## src/rtl/fsm_seq_driver_if.sv

```systemverilog
// Handshake and button-line bundle between the controlling logic (master)
// and fsm_seq_driver (slave). Optional LED/PASS pair under CHECK_LED_EN.
interface fsm_seq_driver_if #(
    parameter int SEQ_LEN = 10
);
    logic                   start;
    logic                   abort;
    logic [2*SEQ_LEN-1:0]   code;
    logic                   a;
    logic                   b;
    logic                   c;
    logic                   busy;
    logic                   done;
`ifdef CHECK_LED_EN
    logic                   led;
    logic                   pass;

    modport master (output start, abort, code, led,
                    input  a, b, c, busy, done, pass);
    modport slave  (input  start, abort, code, led,
                    output a, b, c, busy, done, pass);
`else
    modport master (output start, abort, code,
                    input  a, b, c, busy, done);
    modport slave  (input  start, abort, code,
                    output a, b, c, busy, done);
`endif
endinterface

```

## src/rtl/fsm_seq_driver.sv

```systemverilog
// fsm_seq_driver: plays a latched 2-bit-per-symbol code out on the A/B/C
// button lines, HOLD_CYC cycles per symbol followed by GAP_CYC low cycles.
// Optional macro CHECK_LED_EN adds the LED input / PASS result output.
//
// state   | meaning
// --------+--------------------------------------------------------------
// S_IDLE  | lines low, waiting for START (ABORT has priority)
// S_DRIVE | current symbol on the lines, slot counter running down
// S_GAP   | lines low between symbols, slot counter running down
// S_FIN   | one-cycle DONE pulse, back to idle
module fsm_seq_driver #(
    parameter int SEQ_LEN  = 10,
    parameter int HOLD_CYC = 1,
    parameter int GAP_CYC  = 0
) (
    input  logic             clk_i,
    input  logic             rst_i,
    fsm_seq_driver_if.slave  bus_if
);

    localparam int IW   = $clog2(SEQ_LEN + 1);
    localparam int MAXC = (HOLD_CYC > GAP_CYC) ? HOLD_CYC : GAP_CYC;
    localparam int CW   = $clog2(MAXC + 1);

    localparam logic [IW-1:0] LAST_IDX = IW'(SEQ_LEN - 1);
    localparam logic [CW-1:0] HOLD_LD  = CW'(HOLD_CYC - 1);
    localparam logic [CW-1:0] GAP_LD   = CW'((GAP_CYC > 0) ? GAP_CYC - 1 : 0);

    typedef enum logic [1:0] {S_IDLE, S_DRIVE, S_GAP, S_FIN} state_t;

    state_t               state_q, state_d;
    logic [IW-1:0]        idx_q, idx_d;
    logic [CW-1:0]        cnt_q, cnt_d;
    logic [2*SEQ_LEN-1:0] shadow_q, shadow_d;
    logic [2:0]           lines_q, lines_d;
    logic                 busy_q, busy_d;
    logic                 done_q, done_d;
    logic [1:0]           sym_d;
    logic                 go;

    assign go = (state_q == S_IDLE) && bus_if.start && !bus_if.abort;

    // Next-state, counters and next registered outputs.
    always_comb begin
        state_d  = state_q;
        idx_d    = idx_q;
        cnt_d    = cnt_q;
        shadow_d = shadow_q;
        case (state_q)
            S_IDLE: begin
                if (go) begin
                    shadow_d = bus_if.code;
                    idx_d    = '0;
                    cnt_d    = HOLD_LD;
                    state_d  = S_DRIVE;
                end
            end
            S_DRIVE: begin
                if (bus_if.abort) begin
                    state_d = S_IDLE;
                    idx_d   = '0;
                    cnt_d   = '0;
                end else if (cnt_q != '0) begin
                    cnt_d = cnt_q - CW'(1);
                end else if (GAP_CYC > 0) begin
                    cnt_d   = GAP_LD;
                    state_d = S_GAP;
                end else if (idx_q == LAST_IDX) begin
                    state_d = S_FIN;
                end else begin
                    idx_d = idx_q + IW'(1);
                    cnt_d = HOLD_LD;
                end
            end
            S_GAP: begin
                if (bus_if.abort) begin
                    state_d = S_IDLE;
                    idx_d   = '0;
                    cnt_d   = '0;
                end else if (cnt_q != '0) begin
                    cnt_d = cnt_q - CW'(1);
                end else if (idx_q == LAST_IDX) begin
                    state_d = S_FIN;
                end else begin
                    idx_d   = idx_q + IW'(1);
                    cnt_d   = HOLD_LD;
                    state_d = S_DRIVE;
                end
            end
            S_FIN: begin
                state_d = S_IDLE;
                idx_d   = '0;
                cnt_d   = '0;
            end
            default: state_d = S_IDLE;
        endcase

        // Outputs are derived from the next state so the lines are registered
        // and change on the same edge as the state.
        sym_d   = shadow_d[{idx_d, 1'b0} +: 2];
        lines_d = 3'b000;
        if (state_d == S_DRIVE) begin
            case (sym_d)
                2'b01:   lines_d = 3'b100;
                2'b10:   lines_d = 3'b010;
                2'b11:   lines_d = 3'b001;
                default: lines_d = 3'b000;
            endcase
        end
        busy_d = (state_d == S_DRIVE) || (state_d == S_GAP);
        done_d = (state_d == S_FIN);
    end

    // State, counters, shadow code and output registers.
    always_ff @(posedge clk_i or posedge rst_i) begin
        if (rst_i) begin
            state_q  <= S_IDLE;
            idx_q    <= '0;
            cnt_q    <= '0;
            shadow_q <= '0;
            lines_q  <= 3'b000;
            busy_q   <= 1'b0;
            done_q   <= 1'b0;
        end else begin
            state_q  <= state_d;
            idx_q    <= idx_d;
            cnt_q    <= cnt_d;
            shadow_q <= shadow_d;
            lines_q  <= lines_d;
            busy_q   <= busy_d;
            done_q   <= done_d;
        end
    end

    assign bus_if.a    = lines_q[2];
    assign bus_if.b    = lines_q[1];
    assign bus_if.c    = lines_q[0];
    assign bus_if.busy = busy_q;
    assign bus_if.done = done_q;

`ifdef CHECK_LED_EN
    logic pass_q;

    // PASS captures LED on the edge entering FIN; a new transmission clears it.
    always_ff @(posedge clk_i or posedge rst_i) begin
        if (rst_i) begin
            pass_q <= 1'b0;
        end else if (go) begin
            pass_q <= 1'b0;
        end else if (state_d == S_FIN) begin
            pass_q <= bus_if.led;
        end
    end

    assign bus_if.pass = pass_q;
`endif

endmodule

```

## src/flat_wrapper.sv

```systemverilog
// flat-port wrapper written by rule: the top's interface ports become plain ports
module fsm_seq_driver_flat 
#(
    parameter int SEQ_LEN  = 10,
    parameter int HOLD_CYC = 1,
    parameter int GAP_CYC  = 0
)
  (clk_i, rst_i, bus_if_start, bus_if_abort, bus_if_code, bus_if_a, bus_if_b, bus_if_c, bus_if_busy, bus_if_done);
  fsm_seq_driver_if #(.SEQ_LEN(SEQ_LEN)) bus_if_i ();
  input  logic clk_i;
  input  logic rst_i;
  input wire logic [$bits(bus_if_i.start)-1:0] bus_if_start;
  input wire logic [$bits(bus_if_i.abort)-1:0] bus_if_abort;
  input wire logic [$bits(bus_if_i.code)-1:0] bus_if_code;
  output wire logic [$bits(bus_if_i.a)-1:0] bus_if_a;
  output wire logic [$bits(bus_if_i.b)-1:0] bus_if_b;
  output wire logic [$bits(bus_if_i.c)-1:0] bus_if_c;
  output wire logic [$bits(bus_if_i.busy)-1:0] bus_if_busy;
  output wire logic [$bits(bus_if_i.done)-1:0] bus_if_done;
  assign bus_if_i.start = bus_if_start;
  assign bus_if_i.abort = bus_if_abort;
  assign bus_if_i.code = bus_if_code;
  assign bus_if_a = bus_if_i.a;
  assign bus_if_b = bus_if_i.b;
  assign bus_if_c = bus_if_i.c;
  assign bus_if_busy = bus_if_i.busy;
  assign bus_if_done = bus_if_i.done;
  fsm_seq_driver #(.SEQ_LEN(SEQ_LEN), .HOLD_CYC(HOLD_CYC), .GAP_CYC(GAP_CYC)) u_core (.clk_i(clk_i), .rst_i(rst_i), .bus_if(bus_if_i));
endmodule
```

## config.mk

```make
export PLATFORM = ihp-sg13g2
export DESIGN_NAME = fsm_seq_driver_flat
export DESIGN_NICKNAME = d
export VERILOG_FILES = /design/src/rtl/fsm_seq_driver_if.sv /design/src/rtl/fsm_seq_driver.sv /design/src/flat_wrapper.sv
export SDC_FILE = /design/constraint.sdc
export NUM_CORES = 1
export LEC_CHECK = 0
export ABC_CLOCK_PERIOD_IN_PS = 4600
export BUFFER_PORTS_ARGS = -buffer_cell sg13g2_buf_1
export CAP_MARGIN = 5
export CORE_UTILIZATION = 51
export CTS_BUF_LIST = sg13g2_buf_16
export DETAILED_ROUTE_END_ITERATION = 10
export GPL_TIMING_DRIVEN = 0
export PLACE_DENSITY = 0.74
export SLEW_MARGIN = 20
export SYNTH_ARGS = -nofsm -noshare
export SYNTH_HDL_FRONTEND = slang
export SYNTH_SLANG_ARGS = --single-unit
```

## constraint.sdc

```tcl
create_clock -name clk_i -period 4.6 [get_ports clk_i]
set_clock_uncertainty 0.05 [all_clocks]
set_input_delay 0.92 -clock clk_i [delete_from_list [all_inputs] [get_ports clk_i]]
set_output_delay 0.92 -clock clk_i [all_outputs]
set_load 0.02 [all_outputs]
```

==> summary.txt, run 1 <==
Setup path
  – Slowest-stage cell, CP: mux2_1
  – Startpoint Class: primary input
  – Critical Path RT: about 4600 ps
  – Crit path from: bus_if_abort
  – Cell Chain, Critical Path: buf_8 > buf_1 > nor2b_2 > nand2_2 > buf_8 > buf_1 > mux2_1 > mux2_1 > nor2_1 > nor4_1 > nor4_2 > nor4_2
  – WS Path Type: primary input to register
  – Reg2reg start: u_core.idx_q[0]
  – Reg2reg setup slack: 2780 ps
  – Worst Path Arrival: 2480 ps
  – CP Capture Point: u_core.lines_q[1]
  – Reg-to-reg critical path endpoint: u_core.lines_q[1]
  – Stages on worst setup path: 12
  – Delay-heaviest family, CP: simple AND/OR/NAND/NOR gates
  – Worst setup EP type: register
  – Delay of the slowest critical-path stage: 230 ps
  – Worst Path Buf+Inv: 4
  – Max Fanout on Critical Path: 8
  – Reg2Reg Depth: 10

Detailed routing
  – Routed vias: 1312
  – Pre-antenna DRT Iters: 4
  – Drc violations: 0
  – Final wirelength: ~5400 um
  – Vias/cell: 6.31
  – Drt first-iter violations: between 100 and 150
  – WL/cell: approximately 26 um
  – Remaining antenna violation count: 0

Timing
  – Fin. max-slew vios: 0
  – Post-layout min period: 2510 ps
  – Fin Hold WS: between 200 and 300 ps
  – Setup TNS Final: 0 ps
  – Relative slew slack: 89.6%
  – Final Hold Fails: 0
  – Final setup fails: 0
  – Worst-margin pin slew: 261 ps
  – Max-fanout violation count: 0
  – Final period util: between 50% and 60%
  – Max Fclk: 399 MHz
  – RSZ-0062 raised after global routing: false

Synthesis
  – Avg Inst Size Synth: 19.2 um2
  – Net count after synthesis: between 150 and 200
  – Synth top area cells: dfrbpq_1 48%, mux2_1 10%, mux2_2 4.6%
  – Count leader, synth: dfrbpq_1
  – #FFs+latches synth: 30
  – Post-synth top area share: 48.1%
  – Synth Flop Type: dfrbpq_1
  – Synth cell types: 32
  – Seq/Total Area, Yosys: 48.1%
  – Synth warn: 1
  – Synth Cell Area: 3060 um2
  – Cell count after synthesis: 159
  – Post-synth top cells: 30 x dfrbpq_1, 17 x mux2_1, 12 x o21ai_1, 10 x nand2_1, 10 x nor2_1
  – Cell taking the most area after synthesis: dfrbpq_1

Floorplanning
  – # rows: 20
  – Die Y: 112 um
  – IO Pins: 29
  – Die width: 112 um
  – Tap Cells: 0
  – Die Area: 12600 um2
  – Core ar.: 5810 um2
  – Initial Util: a little over half

Finish
  – ANT cells: 0
  – Layout Cells excl Fill: approximately 210
  – Area Overhead vs Synth: 22.7%
  – Share of cells above drive strength 1: 16.3%
  – Final #Nets: 232

Global route
  – Vias in the first global route: 1428
  – Total GRT Usage: 6.63%
  – Global-route wire length before repair: between 8000 and 9000 um
  – GR Overflow Total: 0
  – Initial antenna violation count: 0
  – Largest net degree at the start of global routing: 9

Pwr
  – VDD IR max: 1.95 mV
  – Pleak: 159 nW
  – Power Density: roughly 240 nW/um2

Clock tree
  – CTS clk-pin slew, worst paths: about 20 ps
  – Number of hold buffers added after cts: 0
  – Post_cts resized: 0
  – Clk buf depth: 2
  – CTS tree: built
  – Total clock sinks: 30
  – H-tree Lvls: 3
  – Worst skew pair latency: 160 ps
  – Number of CTS-inserted buffers: 9
  – Root Buffer: buf_16
  – Post-CTS Setup Repair Bufs: 0

Placement
  – DP Wirelength: 4150 um
  – Final Wtd Congestion: 0.504
  – Port Buffers: 27
  – Inst Count DP: 197

Worst hold path
  – Min-delay worst type: register to register

Run status
  – Status: finished clean

Flow run
  – MaxCap Viol Count: 0
==> placed cells by master (no fill, tap or decap), types with 7 or more instances in the layout <==
cell type	Yosys	final
inv_1	5	7
mux2_2	7	7
a21oi_1	7	7
buf_1	2	40
mux2_1	17	17
buf_16	0	9
dfrbpq_1	30	30
nor2_1	10	10
o21ai_1	12	12
nand2_1	10	10
==> worst reg2reg max path: stages (launching register included) <==
cell      delay, ps
dfrbpq_1        180
buf_8            80
buf_1           150
nand2_1         140
and2_1          110
a221oi_1        140
buf_4           170
mux4_1          230
nor2b_1          80
or4_1           250
nor4_2           90
==> flip-flops by register name, summed over array words and instances, names as in the netlist <==
register / cells
u_core.shadow_q: 20
u_core.state_q: 2
u_core.lines_q: 3
u_core.idx_q: 4
u_core.bus_if.busy: 1
==> how the worst min path moves through the flow <==
stage                        start             endpoint  depth (start not counted)
6_report        u_core.shadow_q[5]   u_core.shadow_q[5]                          1
5_1_grt         u_core.shadow_q[5]   u_core.shadow_q[5]                          1
4_1_cts         u_core.shadow_q[5]   u_core.shadow_q[5]                          1
3_5_place_dp    u_core.shadow_q[5]   u_core.shadow_q[5]                          1
3_3_place_gp   u_core.shadow_q[14]  u_core.shadow_q[14]                          1
2_1_floorplan  u_core.shadow_q[12]  u_core.shadow_q[12]                          1
==> power breakdown <==
group | switching [W] | internal (W) | total (W)
clock network | 0.0000962 | 0.000285 | 0.000381
logic | 0.0000475 | 0.0000525 | 0.000100
registers | 0.00000860 | 0.000398 | 0.000407
total | 0.000152 | 0.000736 | 0.000888
==> layout make-up <==
cell class | count | area (um2)
buffer | 8 | 129
clock buffer | 9 | 408
clock inverter | 2 | 10.9
fill | 281 | 2060
inverter | 5 | 27.2
multi-input combinational | 116 | 1430
sequential | 30 | 1470
timing repair buffer | 38 | 276
==> kinds of logic after synthesis <==
| logic type | after synthesis | synth area share [%] |
|---|---|---|
| AOI/OAI and AO/OA | 25 | 8.01 |
| xor gates and xnor gates | 2 | 0.950 |
| buffers and inverters | 13 | 5.11 |
| DFF | 30 | 48.1 |
| muxes | 27 | 18.4 |
| and+or+nand+nor | 62 | 19.4 |
==> metal layers <==
metal / routed length (um) / part of all wire [%] / GRT usage (%) / up-vias
Metal5: 0 / 0 / 0 / -
Metal4: 71 / 1.3 / 0 / 0
Metal3: 2460 / 45 / 10.1 / 17
Metal2: 2890 / 53 / 17.3 / 607
Metal1: - / - / - / 688
==> metrics by stage <==
step	util [%]	setup WS, ps	instance area [um2]	total power, W
6_report	64.6	2090	3750	0.000888
4_1_cts	64.6	2090	3750	0.000894
3_5_place_dp	57.4	1920	3330	0.000509
2_1_floorplan	-	2370	3060	0.000483
5_1_grt	64.6	1970	3750	0.000917
3_3_place_gp	56.0	2140	3250	0.000502
Note: power is estimated with default switching activity, not from simulation.
==> run 2: changes to the inputs <==
--- a/config.mk
+++ b/config.mk
@@ -5,14 +5,15 @@
 export SDC_FILE = /design/constraint.sdc
 export NUM_CORES = 1
 export LEC_CHECK = 0
-export ABC_CLOCK_PERIOD_IN_PS = 4600
+export ABC_AREA = 1
+export ABC_CLOCK_PERIOD_IN_PS = 2200
 export BUFFER_PORTS_ARGS = -buffer_cell sg13g2_buf_1
 export CAP_MARGIN = 5
-export CORE_UTILIZATION = 51
+export CORE_UTILIZATION = 50
 export CTS_BUF_LIST = sg13g2_buf_16
 export DETAILED_ROUTE_END_ITERATION = 10
 export GPL_TIMING_DRIVEN = 0
-export PLACE_DENSITY = 0.74
+export PLACE_DENSITY = 0.77
 export SLEW_MARGIN = 20
 export SYNTH_ARGS = -nofsm -noshare
 export SYNTH_HDL_FRONTEND = slang
==> constraint.sdc (replaced) <==
create_clock -name clk_i -period 2.2 [get_ports clk_i]
set_clock_uncertainty 0.05 [all_clocks]
set_input_delay 0.44 -clock clk_i [delete_from_list [all_inputs] [get_ports clk_i]]
set_output_delay 0.44 -clock clk_i [all_outputs]
set_load 0.02 [all_outputs]
==> summary.txt, run 2 <==
Run status
  – Status: finished clean (unchanged)

Finish
  – Register area: 1470 um2 (unchanged)
  – Area Overhead vs Synth: 25.1% (was 22.7%)
  – Biggest regs: u_core.shadow_q x20, u_core.idx_q x4, u_core.lines_q x3 (unchanged)
  – Area taken by multi-input logic gates: 1090 um2 (was 1430 um2)
  – Layout Cells excl Fill: 228 (was 208)
  – Most frequent cells in the layout: 41 x buf_1, 30 x dfrbpq_1, 26 x inv_1 (was 40 x buf_1, 30 x dfrbpq_1, 17 x mux2_1)
  – Commonest non-fill, non-tap cell in the layout: buf_1 (unchanged)
  – Final-layout fill cell count: 262 (was 281)
  – Biggest register: u_core.shadow_q (unchanged)
  – Share of cells above drive strength 1: 13.6% (was 16.3%)
  – ANT cells: 0 (unchanged)
  – Largest register FFs: 20 (unchanged)
  – Final #Nets: 252 (was 232)

Floorplanning
  – Die Y: 111 um (was 112 um)
  – Die width: 111 um (was 112 um)
  – Die Area: 12200 um2 (was 12600 um2)
  – IO Pins: 29 (unchanged)
  – # rows: 19 (was 20)
  – Initial Util: 53.1% (was 52.6%)
  – Core ar.: 5380 um2 (was 5810 um2)
  – Tap Cells: 0 (unchanged)

Timing
  – Final Hold Fails: 0 (unchanged)
  – Final setup fails: 0 (unchanged)
  – Max Fclk: 493 MHz
  – Fin. max-slew vios: 0 (unchanged)
  – Final period util: between 90% and 100%
  – Max-fanout violation count: 0 (unchanged)
  – Relative slew slack: 89.9% (was 89.6%)
  – Setup TNS Final: 0 ps (unchanged)
  – Worst-margin pin slew: 254 ps (was 261 ps)
  – Post-layout min period: between 2000 and 2500 ps
  – RSZ-0062 raised after global routing: false (unchanged)

Synthesis
  – #FFs+latches synth: 30 (unchanged)
  – Synth Flop Type: dfrbpq_1 (unchanged)
  – Synth warn: 1 (unchanged)
  – Post-synth top cells: 30 x dfrbpq_1, 25 x nand3_1, 24 x inv_1, 19 x nand2_1, 19 x nand2b_1 (was 30 x dfrbpq_1, 17 x mux2_1, 12 x o21ai_1, 10 x nand2_1, 10 x nor2_1)
  – Cell taking the most area after synthesis: dfrbpq_1 (unchanged)
  – Net count after synthesis: 200 (was 183)
  – Synth cell types: 24 (was 32)
  – Synth top area cells: dfrbpq_1 51%, nand3_1 7.9%, nand2b_1 6.0% (was dfrbpq_1 48%, mux2_1 10%, mux2_2 4.6%)
  – Synth Cell Area: 2860 um2 (was 3060 um2)
  – Cell count after synthesis: 176 (was 159)
  – Seq/Total Area, Yosys: 51.5% (was 48.1%)
  – Post-synth top area share: 51.5% (was 48.1%)
  – Count leader, synth: dfrbpq_1 (unchanged)
  – Avg Inst Size Synth: 16.2 um2 (was 19.2 um2)

Detailed routing
  – Highest metal used: Metal4 (unchanged)
  – Routed vias: 1284 (was 1312)
  – Routed length on Metal2: 3060 um (was 2890 um)
  – Final wirelength: 5170 um (was 5420 um)
  – Metal3 routed WL: 2000 um (was 2460 um)
  – Metal4 WL post-DR: 114 um (was 71 um)
  – Remaining antenna violation count: 0 (unchanged)
  – Drt first-iter violations: 145 (was 135)
  – Pre-antenna DRT Iters: 4 (unchanged)
  – Drc violations: 0 (unchanged)
  – Vias/cell: 5.63 (was 6.31)
  – WL/cell: 22.7 um (was 26.0 um)

Global route
  – GR Overflow Total: 0 (unchanged)
  – Largest net degree at the start of global routing: 9 (unchanged)
  – Vias in the first global route: 1332 (was 1428)
  – Total GRT Usage: 6.45% (was 6.63%)
  – Initial antenna violation count: 0 (unchanged)
  – Global-route wire length before repair: 8470 um (was 8940 um)

Pwr
  – Int Pwr: 0.00156 W (was 0.000736 W)
  – Pwr Total: 0.00191 W (was 0.000888 W)
  – Sw frac: 18.4% (was 17.2%)
  – Comb pwr share: 13.4% (was 11.3%)
  – VDD IR max: 3.84 mV (was 1.95 mV)
  – Clock power frac: 41.5% (was 42.9%)
  – Power Density: 534 nW/um2 (was 237 nW/um2)
  – Sequential Power Share: 45.1% (was 45.8%)
  – Pleak: 141 nW (was 159 nW)
  – Net Sw Power: 0.000352 W (was 0.000152 W)

Worst hold path
  – Min-delay worst type: register to register (unchanged)

Flow run
  – MaxCap Viol Count: 0 (unchanged)

Placement
  – DP Wirelength: 4080 um (was 4150 um)
  – Port Buffers: 28 (was 27)
  – Final Wtd Congestion: 0.472 (was 0.504)
  – Inst Count DP: 216 (was 197)

Clock tree
  – Number of hold buffers added after cts: 0 (unchanged)
  – Worst skew pair latency: 160 ps (about the same)
  – Total clock sinks: 30 (unchanged)
  – H-tree Lvls: 3 (unchanged)
  – Post-CTS Setup Repair Bufs: 0 (unchanged)
  – Post_cts resized: 0 (unchanged)
  – CTS clk-pin slew, worst paths: 20 ps (about the same)
  – Root Buffer: buf_16 (unchanged)
  – CTS tree: built (unchanged)
  – Clk buf depth: 2 (unchanged)
  – Number of CTS-inserted buffers: 9 (unchanged)

Setup path
  – Max Fanout on Critical Path: 8 (unchanged)
  – Startpoint Class: primary input (unchanged)
  – Worst setup EP type: register (unchanged)
  – WS Path Type: primary input to register (unchanged)
  – Worst Path Arrival: 2010 ps (was 2480 ps)
  – Critical Path RT: 2190 ps (was 4570 ps)
-- run 2: cell count changes after synthesis, sizes merged, moves of 5 or more --
cell / previous run / this run
mux2: 24 / 4
nand2b: 5 / 21
nor2: 13 / 4
nand2: 12 / 25
and2: 5 / 0
or2: 5 / 0
inv: 5 / 27
nand3: 5 / 25
-- run 2: final cells by class --
cell class | count | share of cell area, %
Sequential cell | 30 | 41.1
Multi-Input combinational cell | 114 | 30.6
Clock buffer | 9 | 11.4
Timing Repair Buffer | 41 | 8.33
Inverter | 27 | 4.27
Buffer | 5 | 3.91
Clock inverter | 2 | 0.305
-- run 2: logic make-up after synthesis --
| family | Yosys count | synth area share, % |
|---|---|---|
| xor+xnor | 1 | 0.508 |
| buf+inv | 32 | 10.2 |
| mux | 4 | 2.54 |
| flops | 30 | 51.5 |
| compound gates | 19 | 6.29 |
| simple gates | 90 | 29.0 |
-- run 2: power by group through the flow --
stage / Combinational, W / Clock, W / Sequential, W
after floorplan: 0.000183 / 0 / 0.000864
after global placement: 0.000233 / 0 / 0.000860
after detailed placement: 0.000250 / 0 / 0.000864
after CTS: 0.000254 / 0.000803 / 0.000860
after global routing: 0.000286 / 0.000828 / 0.000864
final: 0.000255 / 0.000792 / 0.000860
-- run 2: path summary, 6_finish.rpt --
check                               startpoint  slack [ps]             endpoint  cells after the start
setup / recovery                  bus_if_abort         170    u_core.lines_q[1]                     14
hold / removal             u_core.shadow_q[16]         270  u_core.shadow_q[16]                      1
setup reg to reg             u_core.state_q[1]         350    u_core.lines_q[1]                     13
hold reg to reg            u_core.shadow_q[16]         270  u_core.shadow_q[16]                      1
max in group asynchronous                rst_i        1080      u_core.idx_q[2]                      4
min in group asynchronous                rst_i         710  u_core.shadow_q[19]                      3
-- run 2: worst max-delay path, stage by stage --
cell and delay (ps):
buf_1 70, nor2_2 120, nand2_2 80, buf_8 80, buf_1 190, buf_16 130, buf_1 140, o21ai_1 190
nand3_1 110, nand3_1 70, nand3_1 120, nor2b_1 100, nor2b_1 70, nor2b_2 110
-- run 2: metrics by stage --
| step | cell area, um2 | setup WS [ps] | hold slack [ps] | util, % |
|---|---|---|---|---|
| 3_3_place_gp | 3060 | 502 | 260 | 56.9 |
| 4_1_cts | 3570 | 177 | 270 | 66.3 |
| 2_1_floorplan | 2860 | 708 | 248 | - |
| 3_5_place_dp | 3150 | 11.4 | 260 | 58.5 |
| 5_1_grt | 3570 | 6.56 | 275 | 66.4 |
| 6_report | 3570 | 173 | 266 | 66.4 |
-- run 2: layer usage --
metal / up-vias / track usage (%)
Metal4: 0 / 0.118
Metal3: 30 / 9.01
Metal1: 695 / -
Metal5: - / 0
Metal2: 559 / 17.9
==> run 3: changes to the inputs <==
--- a/config.mk
+++ b/config.mk
@@ -7,13 +7,14 @@
 export LEC_CHECK = 0
 export ABC_AREA = 1
 export ABC_CLOCK_PERIOD_IN_PS = 2200
-export BUFFER_PORTS_ARGS = -buffer_cell sg13g2_buf_1
 export CAP_MARGIN = 5
-export CORE_UTILIZATION = 50
+export CORE_UTILIZATION = 51
 export CTS_BUF_LIST = sg13g2_buf_16
 export DETAILED_ROUTE_END_ITERATION = 10
+export DONT_BUFFER_PORTS = 1
 export GPL_TIMING_DRIVEN = 0
-export PLACE_DENSITY = 0.77
+export PLACE_DENSITY = 0.72
+export SETUP_SLACK_MARGIN = 0.3
 export SLEW_MARGIN = 20
 export SYNTH_ARGS = -nofsm -noshare
 export SYNTH_HDL_FRONTEND = slang
==> summary.txt, run 3 (same netlist as run 2, synthesis figures left out) <==
Setup path
  – WS Path Type: primary input to register (unchanged)
  – Delay-heaviest family, CP: simple AND/OR/NAND/NOR gates (unchanged)
  – Startpoint Class: primary input (unchanged)
  – Cell Chain, Critical Path: inv_2 > nor2_2 > nand2_2 > buf_8 > buf_4 > buf_16 > buf_2 > o21ai_1 > nand3_1 > nand3_1 > nand3_1 > nor2b_1 > nor2b_1 > nor2b_2 (was buf_1 > nor2_2 > nand2_2 > buf_8 > buf_1 > buf_16 > buf_1 > o21ai_1 > nand3_1 > nand3_1 > nand3_1 > nor2b_1 > nor2b_1 > nor2b_2)
  – Slowest-stage cell, CP: o21ai_1 (was buf_1)
  – Delay of the slowest critical-path stage: 170 ps (was 190 ps)
  – Most used cell, CP: nand3_1
  – Stages on worst setup path: 14 (unchanged)
  – Critical Path RT: 2190 ps (about the same)
  – Worst Path Buf+Inv: 5 (unchanged)
  – Worst Path Arrival: 1720 ps (was 2010 ps)
  – Worst setup EP type: register (unchanged)
  – Max Fanout on Critical Path: 8 (unchanged)
  – Reg2Reg Depth: 13 (unchanged)

Placement
  – Final Wtd Congestion: 0.468 (was 0.472)
  – Port Buffers: 0 (was 28)
  – DP Wirelength: 3710 um (was 4080 um)

Detailed routing
  – Routed vias: 1198 (was 1284)
  – Final wirelength: 4720 um (was 5170 um)
  – Pre-antenna DRT Iters: 4 (unchanged)
  – Vias/cell: 5.84 (was 5.63)
  – Drc violations: 0 (unchanged)
  – WL/cell: 23.0 um (was 22.7 um)
  – Remaining antenna violation count: 0 (unchanged)
  – Drt first-iter violations: 110 (was 145)

Timing
  – Final Hold Fails: 0 (unchanged)
  – Post-layout min period: 1730 ps (was 2030 ps)
  – Relative slew slack: 90.8% (was 89.9%)
  – Worst-margin pin slew: 231 ps (was 254 ps)
  – Final period util: 78.7% (was 92.1%)
  – RSZ-0062 raised after global routing: false (unchanged)
  – Setup TNS Final: 0 ps (unchanged)
  – Max Fclk: 577 MHz (was 493 MHz)
  – Max-fanout violation count: 0 (unchanged)
  – Fin. max-slew vios: 0 (unchanged)
  – Final setup fails: 0 (unchanged)
  – Fin Hold WS: 267 ps (was 266 ps)

Flow run
  – MaxCap Viol Count: 0 (unchanged)

Clock tree
  – H-tree Lvls: 3 (unchanged)
  – Total clock sinks: 30 (unchanged)
  – CTS clk-pin slew, worst paths: 20 ps (about the same)
  – Number of CTS-inserted buffers: 9 (unchanged)
  – Worst skew pair latency: 160 ps (about the same)
  – Root Buffer: buf_16 (unchanged)
  – CTS tree: built (unchanged)
  – Clk buf depth: 2 (unchanged)
  – Number of hold buffers added after cts: 0 (unchanged)

Global route
  – Global-route wire length before repair: 7680 um (was 8470 um)
  – GR Overflow Total: 0 (unchanged)
  – Largest net degree at the start of global routing: 9 (unchanged)
  – Total GRT Usage: 5.86% (was 6.45%)
  – Vias in the first global route: 1245 (was 1332)
  – Initial antenna violation count: 0 (unchanged)

Worst hold path
  – Hold Crit Depth: 1 (unchanged)
  – Min-delay worst type: register to register (unchanged)

Finish
  – Register area: 1470 um2 (unchanged)
  – ANT cells: 0 (unchanged)
  – Final-layout fill cell count: 266 (was 262)
  – Most frequent cells in the layout: 30 x dfrbpq_1, 26 x inv_1, 25 x nand3_1 (was 41 x buf_1, 30 x dfrbpq_1, 26 x inv_1)
  – Biggest regs: u_core.shadow_q x20, u_core.idx_q x4, u_core.lines_q x3 (unchanged)
  – Commonest non-fill, non-tap cell in the layout: dfrbpq_1 (was buf_1)
  – Biggest register: u_core.shadow_q (unchanged)
  – Largest register FFs: 20 (unchanged)
  – Area Overhead vs Synth: 19.8% (was 25.1%)
  – Share of cells above drive strength 1: 17.6% (was 13.6%)
  – Area taken by multi-input logic gates: 1090 um2 (unchanged)
  – Final #Nets: 229 (was 252)

Floorplanning
  – Core ar.: 5340 um2 (was 5380 um2)
  – Tap Cells: 0 (unchanged)
  – Die Area: 12100 um2 (was 12200 um2)
  – Die Y: 110 um (was 111 um)
  – IO Pins: 29 (unchanged)
  – Die width: 110 um (was 111 um)
  – Initial Util: 53.4% (was 53.1%)
  – # rows: 19 (unchanged)

Run status
  – Status: finished clean (unchanged)

Pwr
  – VDD IR max: 3.61 mV (was 3.84 mV)
  – Pleak: 148 nW (was 141 nW)
  – Power Density: 553 nW/um2 (was 534 nW/um2)
run 3: power breakdown:
| group | internal [W] | switching, W | total, W |
|---|---|---|---|
| Sequential | 0.000841 | 0.0000232 | 0.000864 |
| Combinational | 0.000118 | 0.000122 | 0.000240 |
| Clock | 0.000595 | 0.000192 | 0.000787 |
| Total | 0.00155 | 0.000337 | 0.00189 |
run 3: worst register-to-register path: stages (launching register included):
cell      delay, ps
dfrbpq_1        230
nor2_2          130
nand2_2          80
buf_8            80
buf_4           100
buf_16           90
buf_2           110
o21ai_1         170
nand3_1         120
nand3_1          70
nand3_1         100
nor2b_1         100
nor2b_1          50
nor2b_2         100
run 3: worst paths after layout:
kind                                      from             endpoint  slack, ps
min in group asynchronous                rst_i  u_core.shadow_q[18]        620
max reg2reg                  u_core.state_q[1]    u_core.lines_q[1]        500
min                        u_core.shadow_q[19]  u_core.shadow_q[19]        270
min reg2reg                u_core.shadow_q[19]  u_core.shadow_q[19]        270
max in group asynchronous                rst_i      u_core.idx_q[1]       1160
max                               bus_if_start    u_core.lines_q[1]        470
run 3: per-stage QoR:
step,setup slack [ps],utilization [%],instance area (um2),std cells,total power (W)
after global routing,325,64.0,3420,205,0.00196
final,468,64.0,3420,205,0.00189
after detailed placement,123,55.1,2940,188,0.00110
after CTS,372,63.0,3360,199,0.00189
after floorplan,708,-,2860,176,0.00105
after global placement,563,53.4,2860,176,0.00108
run 3: routing by layer:
metal	global-route usage, %	wire length (um)
Metal4	0.240	172
Metal5	0	0
Metal3	8.93	2000
Metal2	15.1	2550
run 3: repair_timing:
item,in CTS,in global routing
gates resized for setup,1,5
setup endpoints to repair,1,3
pin swaps,0,6
endpoints found under the hold margin,0,0
setup buffers,0,6
run 3: cell type report:
cell class,count,share of cell area [%]
Buffer,5,4.08
Clock buffer,9,11.9
Clock inverter,2,0.318
Inverter,27,4.46
Multi-Input combinational cell,114,32.0
Sequential cell,30,43.0
Timing Repair Buffer,18,4.24
